This run uses the IHP SG13G2 PDK with a modified .lib file. The gates' delay, capacitance and power values were changed, so the results differ from those of the original IHP SG13G2. The other PDK files (.lef, .gds, wire RC) are unchanged.

<file path="src/rtl/sync_updown_mod_counter.sv">
// Synchronous up/down modulo counter with load, terminal count and wrap pulse.
// Define SATURATE_EN to hold at the bounds instead of wrapping (wrap tied to 0).
module sync_updown_mod_counter #(
   parameter int N         = 4,
   parameter int MOD       = 2**N,
   parameter int RESET_VAL = MOD-1
) (
   input  logic         clk,
   input  logic         clr,
   input  logic         en,
   input  logic         up_dn,
   input  logic         load,
   input  logic [N-1:0] load_val,
   output logic [N-1:0] q,
   output logic         tc,
   output logic         wrap
);

   localparam logic [N-1:0] MAXV = N'(MOD-1);
   localparam logic [N-1:0] RSTV = N'(RESET_VAL);
   localparam logic [N:0]   MODV = (N+1)'(MOD);
   localparam bit           FULL = (MOD == (1 << N));

   logic [N-1:0] r_q;
   logic         r_wrap;
   logic [N:0]   w_inc;
   logic [N:0]   w_dec;
   logic         w_at_max;
   logic         w_at_zero;
   logic         w_up_wrap;
   logic         w_dn_wrap;
   logic [N-1:0] w_q_nxt;
   logic         w_wrap_nxt;

   assign w_inc     = {1'b0, r_q} + 1'b1;
   assign w_dec     = {1'b0, r_q} - 1'b1;
   assign w_at_max  = (r_q == MAXV);
   assign w_at_zero = (r_q == '0);
   // Full-range modulus wraps by natural carry/borrow out of bit N
   assign w_up_wrap = FULL ? w_inc[N] : w_at_max;
   assign w_dn_wrap = FULL ? w_dec[N] : w_at_zero;

   always_comb begin
      w_q_nxt    = r_q;
      w_wrap_nxt = 1'b0;
      if (load) begin
         w_q_nxt = ({1'b0, load_val} < MODV) ? load_val : MAXV;
      end else if (en) begin
`ifdef SATURATE_EN
         if (up_dn) w_q_nxt = w_up_wrap ? r_q : w_inc[N-1:0];
         else       w_q_nxt = w_dn_wrap ? r_q : w_dec[N-1:0];
`else
         if (up_dn) begin
            w_q_nxt    = w_up_wrap ? '0 : w_inc[N-1:0];
            w_wrap_nxt = w_up_wrap;
         end else begin
            w_q_nxt    = w_dn_wrap ? MAXV : w_dec[N-1:0];
            w_wrap_nxt = w_dn_wrap;
         end
`endif
      end
   end

   always_ff @(posedge clk or negedge clr) begin
      if (!clr) begin
         r_q    <= RSTV;
         r_wrap <= 1'b0;
      end else begin
         r_q    <= w_q_nxt;
         r_wrap <= w_wrap_nxt;
      end
   end

   assign q    = r_q;
   assign wrap = r_wrap;
   assign tc   = up_dn ? w_at_max : w_at_zero;

endmodule

</file>
<file path="config.mk">
export PLATFORM = ihp-sg13g2
export DESIGN_NAME = sync_updown_mod_counter
export DESIGN_NICKNAME = d
export VERILOG_FILES = /design/src/rtl/sync_updown_mod_counter.sv
export SDC_FILE = /design/constraint.sdc
export NUM_CORES = 1
export LEC_CHECK = 0
export BUFFER_PORTS_ARGS = -buffer_cell sg13g2_buf_2
export CORE_AREA = 35 35 98 101
export CTS_BUF_LIST = sg13g2_buf_2
export CTS_CLUSTER_DIAMETER = 30
export DETAILED_ROUTE_END_ITERATION = 6
export DIE_AREA = 0 0 133 136
export LIB_FILES = /design/modified/sg13g2_stdcell_typ_1p20V_25C.lib
export PLACE_DENSITY = 0.3
export SLEW_MARGIN = 30
export SYNTH_ARGS = -nofsm -noshare
export SYNTH_HDL_FRONTEND = slang
export SYNTH_SLANG_ARGS = --single-unit
</file>
<file path="constraint.sdc">
create_clock -name clk -period 2.39 [get_ports clk]
set_clock_uncertainty 0.1 [all_clocks]
set_input_delay 0.239 -clock clk [delete_from_list [all_inputs] [get_ports clk]]
set_output_delay 0.239 -clock clk [all_outputs]
set_load 0.02 [all_outputs]
</file>
<file path="ihp-sg13g2_excerpts/config.mk">
# From ihp-sg13g2/config.mk (excerpt)
# The design's config.mk overrides what is set with ?=.
export DONT_USE_CELLS += \
sg13g2_lgcp_1 \
sg13g2_sighold \
sg13g2_slgcp_1 \
sg13g2_dfrbp_2
export CORE_MARGIN ?= 17.5
export PLACE_DENSITY ?= 0.65
export MIN_ROUTING_LAYER    ?= Metal2
export MAX_ROUTING_LAYER    ?= Metal5
</file>
<file path="ihp-sg13g2_excerpts/tech.lef">
# From ihp-sg13g2/lef/sg13g2_tech.lef (excerpt)
LAYER Metal1
  TYPE ROUTING ;
  DIRECTION HORIZONTAL ;
  PITCH 0.42 ;
  WIDTH 0.16 ;
END Metal1
LAYER Metal2
  TYPE ROUTING ;
  DIRECTION VERTICAL ;
  PITCH 0.48 ;
  WIDTH 0.20 ;
END Metal2
LAYER Metal3
  TYPE ROUTING ;
  DIRECTION HORIZONTAL ;
  PITCH 0.42 ;
  WIDTH 0.20 ;
END Metal3
LAYER Metal4
  TYPE ROUTING ;
  DIRECTION VERTICAL ;
  PITCH 0.48 ;
  WIDTH 0.20 ;
END Metal4
LAYER Metal5
  TYPE ROUTING ;
  DIRECTION HORIZONTAL ;
  PITCH 0.42 ;
  WIDTH 0.20 ;
END Metal5
# From ihp-sg13g2/lef/sg13g2_stdcell.lef (excerpt)
SITE CoreSite
  CLASS CORE ;
  SIZE 0.48 BY 3.78 ;
END CoreSite
</file>
<file path="ihp-sg13g2_excerpts/setRC.tcl">
# From ihp-sg13g2/setRC.tcl (excerpt)
# kohm/um and pF/um, for estimates until the routed wires are extracted.
set_layer_rc -layer Metal2 -resistance 2.53519E-03 -capacitance 1.69121E-04
set_layer_rc -layer Metal3 -resistance 1.54329E-03 -capacitance 1.82832E-04
set_layer_rc -layer Metal4 -resistance 6.31424E-04 -capacitance 1.66454E-04
set_layer_rc -layer Metal5 -resistance 6.84051E-04 -capacitance 8.57431E-05
set_wire_rc -signal -resistance 2.07259E-03 -capacitance 1.73072E-04
set_wire_rc -clock -resistance 2.48603E-03 -capacitance 1.44812E-04
</file>
<file path="ihp-sg13g2_excerpts/modified/cells.lib">
/* Modified .lib (not the original IHP SG13G2 values) */
/* An excerpt, not the whole library; the values are the modified ones that the flow read. Cells:
   for some kinds of gate, the type with the most instances after synthesis (run 1). It also covers
   part of the worst setup path after synthesis (run 1). Some of that path's arcs have their delay
   table, with only the index points near the path's slews and loads. Where several tables fit an
   arc's edges, the slowest sets its delay; tables that set no delay on this path are left out. The
   other tables are samples, cut to their first index points. Everything else is left out. */
/* /design/modified/sg13g2_stdcell_typ_1p20V_25C.lib (modified) */
library (sg13g2_stdcell_typ_1p20V_25C) {
  delay_model : table_lookup;
  capacitive_load_unit (1,pf);
  leakage_power_unit : "1pW";
  time_unit : "1ns";
  voltage_unit : "1V";
  nom_voltage : 1.2;
  power_lut_template (POWER_7x7ds1) {
    variable_1 : input_transition_time;
    variable_2 : total_output_net_capacitance;
  }
  lu_table_template (TIMING_DELAY_7x7ds1) {
    variable_1 : input_net_transition;
    variable_2 : total_output_net_capacitance;
  }
  power_lut_template (passive_POWER_7x1ds1) {
    variable_1 : input_transition_time;
  }
  cell (sg13g2_a21o_2) {
    area : 14.5152;
    pin (X) {
      direction : "output";
      function : "((A1*A2)+B1)";
      timing () {
        related_pin : "A2";
        timing_sense : positive_unate;
        timing_type : combinational;
        when : "!B1";
        cell_rise (TIMING_DELAY_7x7ds1) {
          index_1 ("0.0186, 0.0966");
          index_2 ("0.001, 0.0468");
          values ( \
            "0.123402, 0.22936", \
            "0.170094, 0.276872" \
          );
        }
      }
    }
    pin (A1) {
      direction : "input";
      capacitance : 0.00310164;
    }
    pin (A2) {
      direction : "input";
      capacitance : 0.00309485;
    }
    pin (B1) {
      direction : "input";
      capacitance : 0.00294093;
    }
  }
  cell (sg13g2_a22oi_1) {
    area : 10.8486;
    cell_leakage_power : 105.537;
    pin (Y) {
      direction : "output";
      function : "!((A1*A2)+(B1*B2))";
    }
    pin (A1) {
      direction : "input";
      capacitance : 0.00332086;
    }
    pin (A2) {
      direction : "input";
      capacitance : 0.00331239;
    }
    pin (B1) {
      direction : "input";
      capacitance : 0.00325052;
    }
    pin (B2) {
      direction : "input";
      capacitance : 0.00322647;
    }
  }
  cell (sg13g2_and2_1) {
    area : 9.072;
    cell_leakage_power : 93.5748;
    pin (X) {
      direction : "output";
      function : "(A*B)";
      timing () {
        related_pin : "A";
        timing_sense : positive_unate;
        timing_type : combinational;
        cell_rise (TIMING_DELAY_7x7ds1) {
          index_1 ("0.0186, 0.0966");
          index_2 ("0.001, 0.0234");
          values ( \
            "0.0948054, 0.193167", \
            "0.140837, 0.24059" \
          );
        }
      }
    }
    pin (A) {
      direction : "input";
      capacitance : 0.00294937;
    }
    pin (B) {
      direction : "input";
      capacitance : 0.0029419;
    }
  }
  cell (sg13g2_and2_2) {
    area : 10.8864;
    pin (X) {
      direction : "output";
      function : "(A*B)";
      timing () {
        related_pin : "A";
        timing_sense : positive_unate;
        timing_type : combinational;
        cell_rise (TIMING_DELAY_7x7ds1) {
          index_1 ("0.0966, 0.174, 0.3294");
          index_2 ("0.001, 0.0468");
          values ( \
            "0.169372, 0.281867", \
            "0.206588, 0.321806", \
            "0.260902, 0.38161" \
          );
        }
      }
    }
    pin (A) {
      direction : "input";
      capacitance : 0.00294482;
    }
    pin (B) {
      direction : "input";
      capacitance : 0.00296174;
    }
  }
  cell (sg13g2_dfrbpq_1) {
    area : 48.9888;
    cell_leakage_power : 382.887;
    pin (Q) {
      direction : "output";
      function : "IQ";
      timing () {
        related_pin : "CLK";
        timing_sense : non_unate;
        timing_type : rising_edge;
        cell_rise (TIMING_DELAY_7x7ds1) {
          index_1 ("0.0186, 0.0966, 0.174");
          index_2 ("0.001, 0.0234");
          values ( \
            "0.307935, 0.436465", \
            "0.38195, 0.511613", \
            "0.432517, 0.561943" \
          );
        }
      }
    }
    pin (CLK) {
      direction : "input";
      capacitance : 0.00279738;
      internal_power () {
        rise_power (passive_POWER_7x1ds1) {
          index_1 ("0.0186, 0.0966");
          values ( \
            "0.0082851, 0.00799537" \
          );
        }
      }
    }
    pin (D) {
      direction : "input";
      capacitance : 0.00143382;
    }
    pin (RESET_B) {
      direction : "input";
      capacitance : 0.00513753;
    }
    ff (IQ,IQN) {
      clear : "RESET_B'";
      clocked_on : "CLK";
      next_state : "D";
    }
  }
  cell (sg13g2_inv_1) {
    area : 5.4432;
    cell_leakage_power : 40.9521;
    pin (Y) {
      direction : "output";
      function : "!(A)";
      timing () {
        related_pin : "A";
        timing_sense : negative_unate;
        timing_type : combinational;
        cell_rise (TIMING_DELAY_7x7ds1) {
          index_1 ("0.0186, 0.0966");
          index_2 ("0.001, 0.0234");
          values ( \
            "0.0277623, 0.114611", \
            "0.0537751, 0.171962" \
          );
        }
      }
      internal_power () {
        related_pin : "A";
        rise_power (POWER_7x7ds1) {
          index_1 ("0.0186, 0.0966");
          index_2 ("0.001, 0.0234, 0.039");
          values ( \
            "0.00112359, 0.00144487, 0.00144045", \
            "0.00112326, 0.00126603, 0.00132276" \
          );
        }
      }
    }
    pin (A) {
      direction : "input";
      capacitance : 0.00395708;
    }
  }
  cell (sg13g2_nand2b_1) {
    area : 9.072;
    cell_leakage_power : 69.4537;
    pin (Y) {
      direction : "output";
      function : "!(!A_N*B)";
      timing () {
        related_pin : "A_N";
        timing_sense : positive_unate;
        timing_type : combinational;
        cell_rise (TIMING_DELAY_7x7ds1) {
          index_1 ("0.0186, 0.0966");
          index_2 ("0.001, 0.0234");
          values ( \
            "0.0588616, 0.132846", \
            "0.0965484, 0.171178" \
          );
        }
      }
      internal_power () {
        related_pin : "B";
        rise_power (POWER_7x7ds1) {
          index_1 ("0.0186, 0.0966, 0.174");
          index_2 ("0.001, 0.0234");
          values ( \
            "0.0013241, 0.00142334", \
            "0.00123034, 0.00133785", \
            "0.00131485, 0.00129875" \
          );
        }
      }
    }
    pin (A_N) {
      direction : "input";
      capacitance : 0.00244398;
    }
    pin (B) {
      direction : "input";
      capacitance : 0.00329765;
    }
  }
  cell (sg13g2_nor2_1) {
    area : 7.2576;
    cell_leakage_power : 74.6312;
    pin (Y) {
      direction : "output";
      function : "!(A+B)";
      timing () {
        related_pin : "A";
        timing_sense : negative_unate;
        timing_type : combinational;
        cell_rise (TIMING_DELAY_7x7ds1) {
          index_1 ("0.0186, 0.0966, 0.174");
          index_2 ("0.001, 0.0234, 0.039");
          values ( \
            "0.0482401, 0.198855, 0.3021", \
            "0.0754522, 0.234646, 0.338239", \
            "0.0902382, 0.265875, 0.37079" \
          );
        }
      }
    }
    pin (A) {
      direction : "input";
      capacitance : 0.00288865;
    }
    pin (B) {
      direction : "input";
      capacitance : 0.00277311;
    }
  }
  cell (sg13g2_o21ai_1) {
    area : 9.072;
    cell_leakage_power : 98.7792;
    pin (Y) {
      direction : "output";
      function : "!((A1+A2)*B1)";
      timing () {
        related_pin : "A1";
        timing_sense : negative_unate;
        timing_type : combinational;
        cell_rise (TIMING_DELAY_7x7ds1) {
          index_1 ("0.0186, 0.0966");
          index_2 ("0.001, 0.0234");
          values ( \
            "0.0701836, 0.234808", \
            "0.100116, 0.268834" \
          );
        }
      }
    }
    pin (A1) {
      direction : "input";
      capacitance : 0.00424815;
    }
    pin (A2) {
      direction : "input";
      capacitance : 0.00420916;
    }
    pin (B1) {
      direction : "input";
      capacitance : 0.00404413;
    }
  }
  cell (sg13g2_or4_1) {
    area : 14.5152;
    cell_leakage_power : 63.2956;
    pin (X) {
      direction : "output";
      function : "(A+B+C+D)";
      timing () {
        related_pin : "A";
        timing_sense : positive_unate;
        timing_type : combinational;
        cell_rise (TIMING_DELAY_7x7ds1) {
          index_1 ("0.0186, 0.0966, 0.174");
          index_2 ("0.001, 0.0234");
          values ( \
            "0.077007, 0.156398", \
            "0.126118, 0.205335", \
            "0.160055, 0.240679" \
          );
        }
      }
    }
    pin (A) {
      direction : "input";
      capacitance : 0.00307954;
    }
    pin (B) {
      direction : "input";
      capacitance : 0.00297161;
    }
    pin (C) {
      direction : "input";
      capacitance : 0.00293262;
    }
    pin (D) {
      direction : "input";
      capacitance : 0.00283493;
    }
  }
  cell (sg13g2_xnor2_1) {
    area : 14.5152;
    cell_leakage_power : 118.808;
    pin (Y) {
      direction : "output";
      function : "!(A^B)";
      timing () {
        related_pin : "A";
        timing_sense : non_unate;
        timing_type : combinational;
        cell_rise (TIMING_DELAY_7x7ds1) {
          index_1 ("0.0186, 0.0966");
          index_2 ("0.001, 0.0234");
          values ( \
            "0.0810502, 0.277758", \
            "0.122087, 0.325689" \
          );
        }
      }
    }
    pin (A) {
      direction : "input";
      capacitance : 0.00663371;
    }
    pin (B) {
      direction : "input";
      capacitance : 0.00600421;
    }
  }
}
</file>
# results with the modified .lib
Cells and area after synthesis (run 1), for the excerpt's cell types
instances and area
  cell type                     number  total area (um^2)
  inv_1                         6       32.7
  dfrbpq_1                      5       244.9
  nand2b_1                      4       36.3
  nor2_1                        4       29.0
  a22oi_1                       3       32.5
  and2_1                        3       27.2
  xnor2_1                       2       29.0
  o21ai_1                       2       18.1
  a21o_2                        1       14.5
  or4_1                         1       14.5
  and2_2                        1       10.9
  types not in the excerpt (7)  9       90.7
  all cells                     41      580.5

Worst setup path after synthesis (run 1), arc by arc
OpenSTA, ideal clock, no wires.

start of the path
  path kind = register to register
  clock arrival at the launching flip-flop = 0.0000 ns

arcs
  cell type  arc       edges         input transition (ns)  fanout  output load (pF)  cell delay (ns)  output arrival (ns)
  dfrbpq_1   CLK to Q  rise to rise  0.0000                 6       0.0226            0.4140           0.4140
  and2_2     A to X    rise to rise  0.1971                 3       0.0095            0.2363           0.6503
  and2_1     A to X    rise to rise  0.0642                 1       0.0031            0.1312           0.7814
  a21o_2     A2 to X   rise to rise  0.0406                 2       0.0230            0.1875           0.9689
  and2_1     A to X    rise to rise  0.0891                 1       0.0014            0.1383           1.1072

at the end point
  arrival time = 1.1072 ns
  required time = 2.0541 ns
  slack = 0.9470 ns

# results with the modified .lib
==> results.ini, run 1 <==
[status]
status=completed

[floorplan]
dieArea_um2=18100
nWellTaps=0
core_um2=3800
die_w_um=133
start_util=0.153
ioPinCount=15
die_h_um=136
rows=16

[setup_path]
crit_path_end_kind=primary output
arrival_ps=1510
critPathLaunch=q[0]
cp.required_ps=2050
start_kind=register
path_cells=and2_2 -> and2_1 -> a21o_2 -> buf_2
path_max_fanout=6
cp_slowest_cell=dfrbpq_1
r2r_start=q[0]
critical_path_class=register to primary output
r2r_cells=4
max_stage_delay_ps=510

[global_routing]
grt-busiest-layer=Metal3
grt_use_metal3=0.0268
grt_max_degree=9
grt_pass1_vias=334
antenna_found_initial=0
grtUsagemetal2=0.0243
track_usage=0.0129
metal4_usage=0
overflow=0
grt_first_pass_wirelength_um=2300

[synth]
syn_inst=41
yosysWarningCount=1
synth_area_leader_cell=dfrbpq_1
synth_area_leaders=dfrbpq_1, nand2b_1, inv_1
synth_seq_cells=5
ys_types=18
synth_most_common_cell=inv_1
synth_common_cells=inv_1, dfrbpq_1, nand2b_1, nor2_1
synth_nets=50
synth.top_cell.area_share=0.422
synth_seq_area_share=0.422
synth_flop_cell=dfrbpq_1
syn-mean-instance-area_um2=14.2
syn_area_um2=581

[sta]
setup_violations=0
slew_headroom=0.888
tightestPinTransition_ps=282
max_clock_freq_mhz=542
fin_crit_ps=1850
slew_violations=0
hold_violations=0
fin_crit_sh=0.772
drv_fanout=0
fin_setup_tns_ps=0
grt_setup_unrepaired=no

[clocking]
holdBufCountCts=0
cts_max_level=1
numCtsBuffers=3
insertion_delay_ps=260
cts_tree=built
cts_setup_buffers=0
root_buffer=buf_2
clock_sinks=5
clk_pin_slew_ps=70
ctsResizeCount=0
clock_path_buffers=2

[layout]
syn_to_final_growth_pct=29.4
antenna_cells=0
finish.utilization=0.198
num-fill-cells=286
drive_gt1_frac=0.350
multi_input_area_um2=303
nNetsFinal=70
stdcell_area_um2=751
seqCellArea_um2=245

[route]
wire_per_inst_um=26.9
first_pass_iters=4
metal3_length_um=894
first_iter_violations=9
num_vias=324
wl_metal4_um=9
vias_per_cell=5.40
wirelength_um=1610
postRouteAntennaNets=0
drc=0
drt-metal2-wl_um=709

[worst_hold_path]
min_from=load
hold-path-cell-count=2
hold_path_class=input pin to register

[run]
cap_violations=0

[power_and_ir_drop]
powerDensity_nw_per_um2=264
ir_drop_mv=1.08
leakage_nw=161

[placed_design]
portBuffers=14
gp_congestion=0.471
placed_area_um2=715
dpl.hpwl_um=1410

==> registers in the layout, indices dropped and copies added, names as in the netlist <==
name	flops
wrap	1
q	4
==> layer usage <==
metal	share of wire	vias up
Metal5	0	-
Metal4	0.0056	0
Metal1	-	176
Metal3	0.55	5
Metal2	0.44	143
==> path summary, 6_finish.rpt <==
path                       endpoint  slack [ps]
setup / recovery                 tc         540
hold / removal                 q[2]         100
setup reg to reg               wrap         870
hold reg to reg                q[1]         660
max in group asynchronous      wrap        1850
min in group asynchronous      q[0]         290
==> final cells by class <==
type                       instances  share of cell area
multi-input combinational         30               0.403
sequential                         5               0.326
inverter                           6              0.0435
clock buffer                       4              0.0483
timing repair buffer              15               0.179
==> metrics by stage <==
stage	power [mW]	setup slack, ps	hold WS [ps]	std cells
2_1_floorplan	0.126	947	262	41
3_3_place_gp	0.149	878	396	56
5_1_grt	0.212	420	84.7	60
3_5_place_dp	0.148	846	393	56
6_report	0.199	544	102	60
4_1_cts	0.202	518	94.2	60
==> placed cells by master (no fill, tap or decap) <==
cell type	n
xnor2_1	2
dfrbpq_1	5
nor4_1	1
o21ai_1	2
a21o_2	1
and2_1	3
xor2_1	1
nor2_1	4
buf_2	18
nand2b_1	4
nor2b_1	2
nand3_1	1
nor2b_2	1
buf_1	1
nand2_1	1
a21oi_1	2
inv_1	6
or4_1	1
and2_2	1
a22oi_1	3
==> critical path: cells and delay by family (launching register included) <==
kind	cells	cell delay, ps
AO/OA/AOI/OAI	1	160
AND/OR/NAND/NOR	2	400
flip-flops	1	510
buffers and inverters	1	180
==> power breakdown <==
group          total [mW]  internal [mW]  switching [mW]
Combinational      0.0460         0.0187          0.0273
Sequential         0.0990         0.0919         0.00716
Clock              0.0537         0.0301          0.0234
Total               0.199          0.141          0.0578
==> cell families after synthesis <==
group / Yosys count / share of synthesized area
compound gates: 8 / 0.144
xor+xnor: 3 / 0.0750
buf+inv: 6 / 0.0563
flops: 5 / 0.422
simple gates: 19 / 0.303
No activity file was read; power rests on OpenSTA's default activity.
==> run 2: changes to the inputs <==
Settings changed: PLACE_DENSITY 0.3 to 0.31.
Clock period 2.39 ns to 1.55 ns, I/O delays scaled along.
# results with the modified .lib
==> results.ini, run 2 (same netlist as run 1, synthesis figures left out) <==
[route]
first_pass_iters=2
wirelength_um=1660
first_iter_violations=1
wire_per_inst_um=25.9
drc=0
vias_per_cell=5.05
postRouteAntennaNets=0
num_vias=323

[sta]
drv_fanout=0
tightestPinTransition_ps=159
max_clock_freq_mhz=614
slew_violations=0
fin_crit_ps=1630
grt_setup_unrepaired=yes
slew_headroom=0.937
fin_ws_ps=-78.9
fin_hold_ws_ps=4.76
setup_violations=1
fin_crit_sh=1.05
hold_violations=0

[setup_path]
cp_slowest_cell=dfrbpq_2
crit_family=flip-flops
crit_path_end_kind=primary output
path_cells=and2_2 -> and2_1 -> a21o_2 -> buf_8
cp.required_ps=1290
arrival_ps=1370
path_buf_inv=1
max_stage_delay_ps=450
critical_path_class=register to primary output
path_max_fanout=5
start_kind=register

[placed_design]
portBuffers=14
gp_congestion=0.504
dpl.hpwl_um=1350
placedCellCount=58

[global_routing]
grt_pass1_vias=340
grt_first_pass_wirelength_um=2340
track_usage=0.0132
overflow=0
antenna_found_initial=0
grt_max_degree=9

[layout]
layout_commonest_cell=buf_2
syn_to_final_growth_pct=37.8
final_cell_mix=buf_2, inv_1, buf_1
nNetsFinal=74
largest_register_ffs=4
drive_gt1_frac=0.375
num-fill-cells=283
stdcell_count=64
antenna_cells=0

[clocking]
cts_max_level=1
clock_path_buffers=2
numCtsBuffers=3
insertion_delay_ps=270
clk_pin_slew_ps=80
root_buffer=buf_2
clock_sinks=5
cts_tree=built
holdBufCountCts=0

[power_and_ir_drop]
ir_drop_mv=1.21
leakage_nw=159
powerDensity_nw_per_um2=402

[floorplan]
die_h_um=136
core_um2=3800
rows=16
nWellTaps=0
start_util=0.153
ioPinCount=15
dieArea_um2=18100
die_w_um=133

[status]
failed_checks=setup timing
status=finished, violations left

[run]
cap_violations=0

[worst_hold_path]
hold_path_class=input pin to register

==> run 2: per-stage QoR <==
stage | power [mW] | area, um^2 | setup slack, ps | utilization | TNS, ps
finish | 0.321 | 800 | -78.9 | 0.210 | -78.9
global placement | 0.231 | 729 | 108 | 0.192 | 0
CTS | 0.323 | 800 | -84.0 | 0.210 | -84.0
global route | 0.340 | 800 | -138 | 0.210 | -200
detailed placement | 0.230 | 729 | 116 | 0.192 | 0
floorplan | 0.194 | 581 | 107 | - | 0
==> run 2: path summary, 6_finish.rpt <==
| path | from | endpoint | slack, ps | depth (start not counted) |
|---|---|---|---|---|
| worst max-delay path | q[0] | tc | -80 | 4 |
| worst min-delay path | load_val[0] | q[0] | 5 | 2 |
| worst max register to register | q[0] | q[3] | 30 | 5 |
| worst min register to register | q[3] | q[3] | 630 | 2 |
| max in group asynchronous | clr | q[3] | 1090 | 1 |
| min in group asynchronous | clr | q[1] | 210 | 1 |
==> run 2: what timing repair did <==
| item | in CTS | in global routing |
|---|---|---|
| pin swaps | 1 | 1 |
| setup endpoints to repair | 1 | 3 |
| setup buffers | 2 | 0 |
| gates resized for setup | 4 | 0 |
==> run 2: area by class of cell <==
cell class | count | area, um^2 | share of cell area
Clock buffer | 4 | 36.3 | 0.0454
Inverter | 6 | 32.7 | 0.0408
Multi-Input combinational cell | 30 | 303 | 0.379
Sequential cell | 5 | 250 | 0.313
Timing Repair Buffer | 19 | 178 | 0.222
==> run 2: metal layers <==
metal | wire length, um | up-vias | global-route usage
Metal2 | 616 | 140 | 0.0223
Metal3 | 1040 | 0 | 0.0295
Metal5 | 0 | - | 0
Metal4 | 0 | 0 | 0
Metal1 | - | 183 | -
==> run 2: power by group <==
part           internal (mW)  switching, mW
combinational         0.0340         0.0458
clock                 0.0466         0.0421
sequential             0.143        0.00922
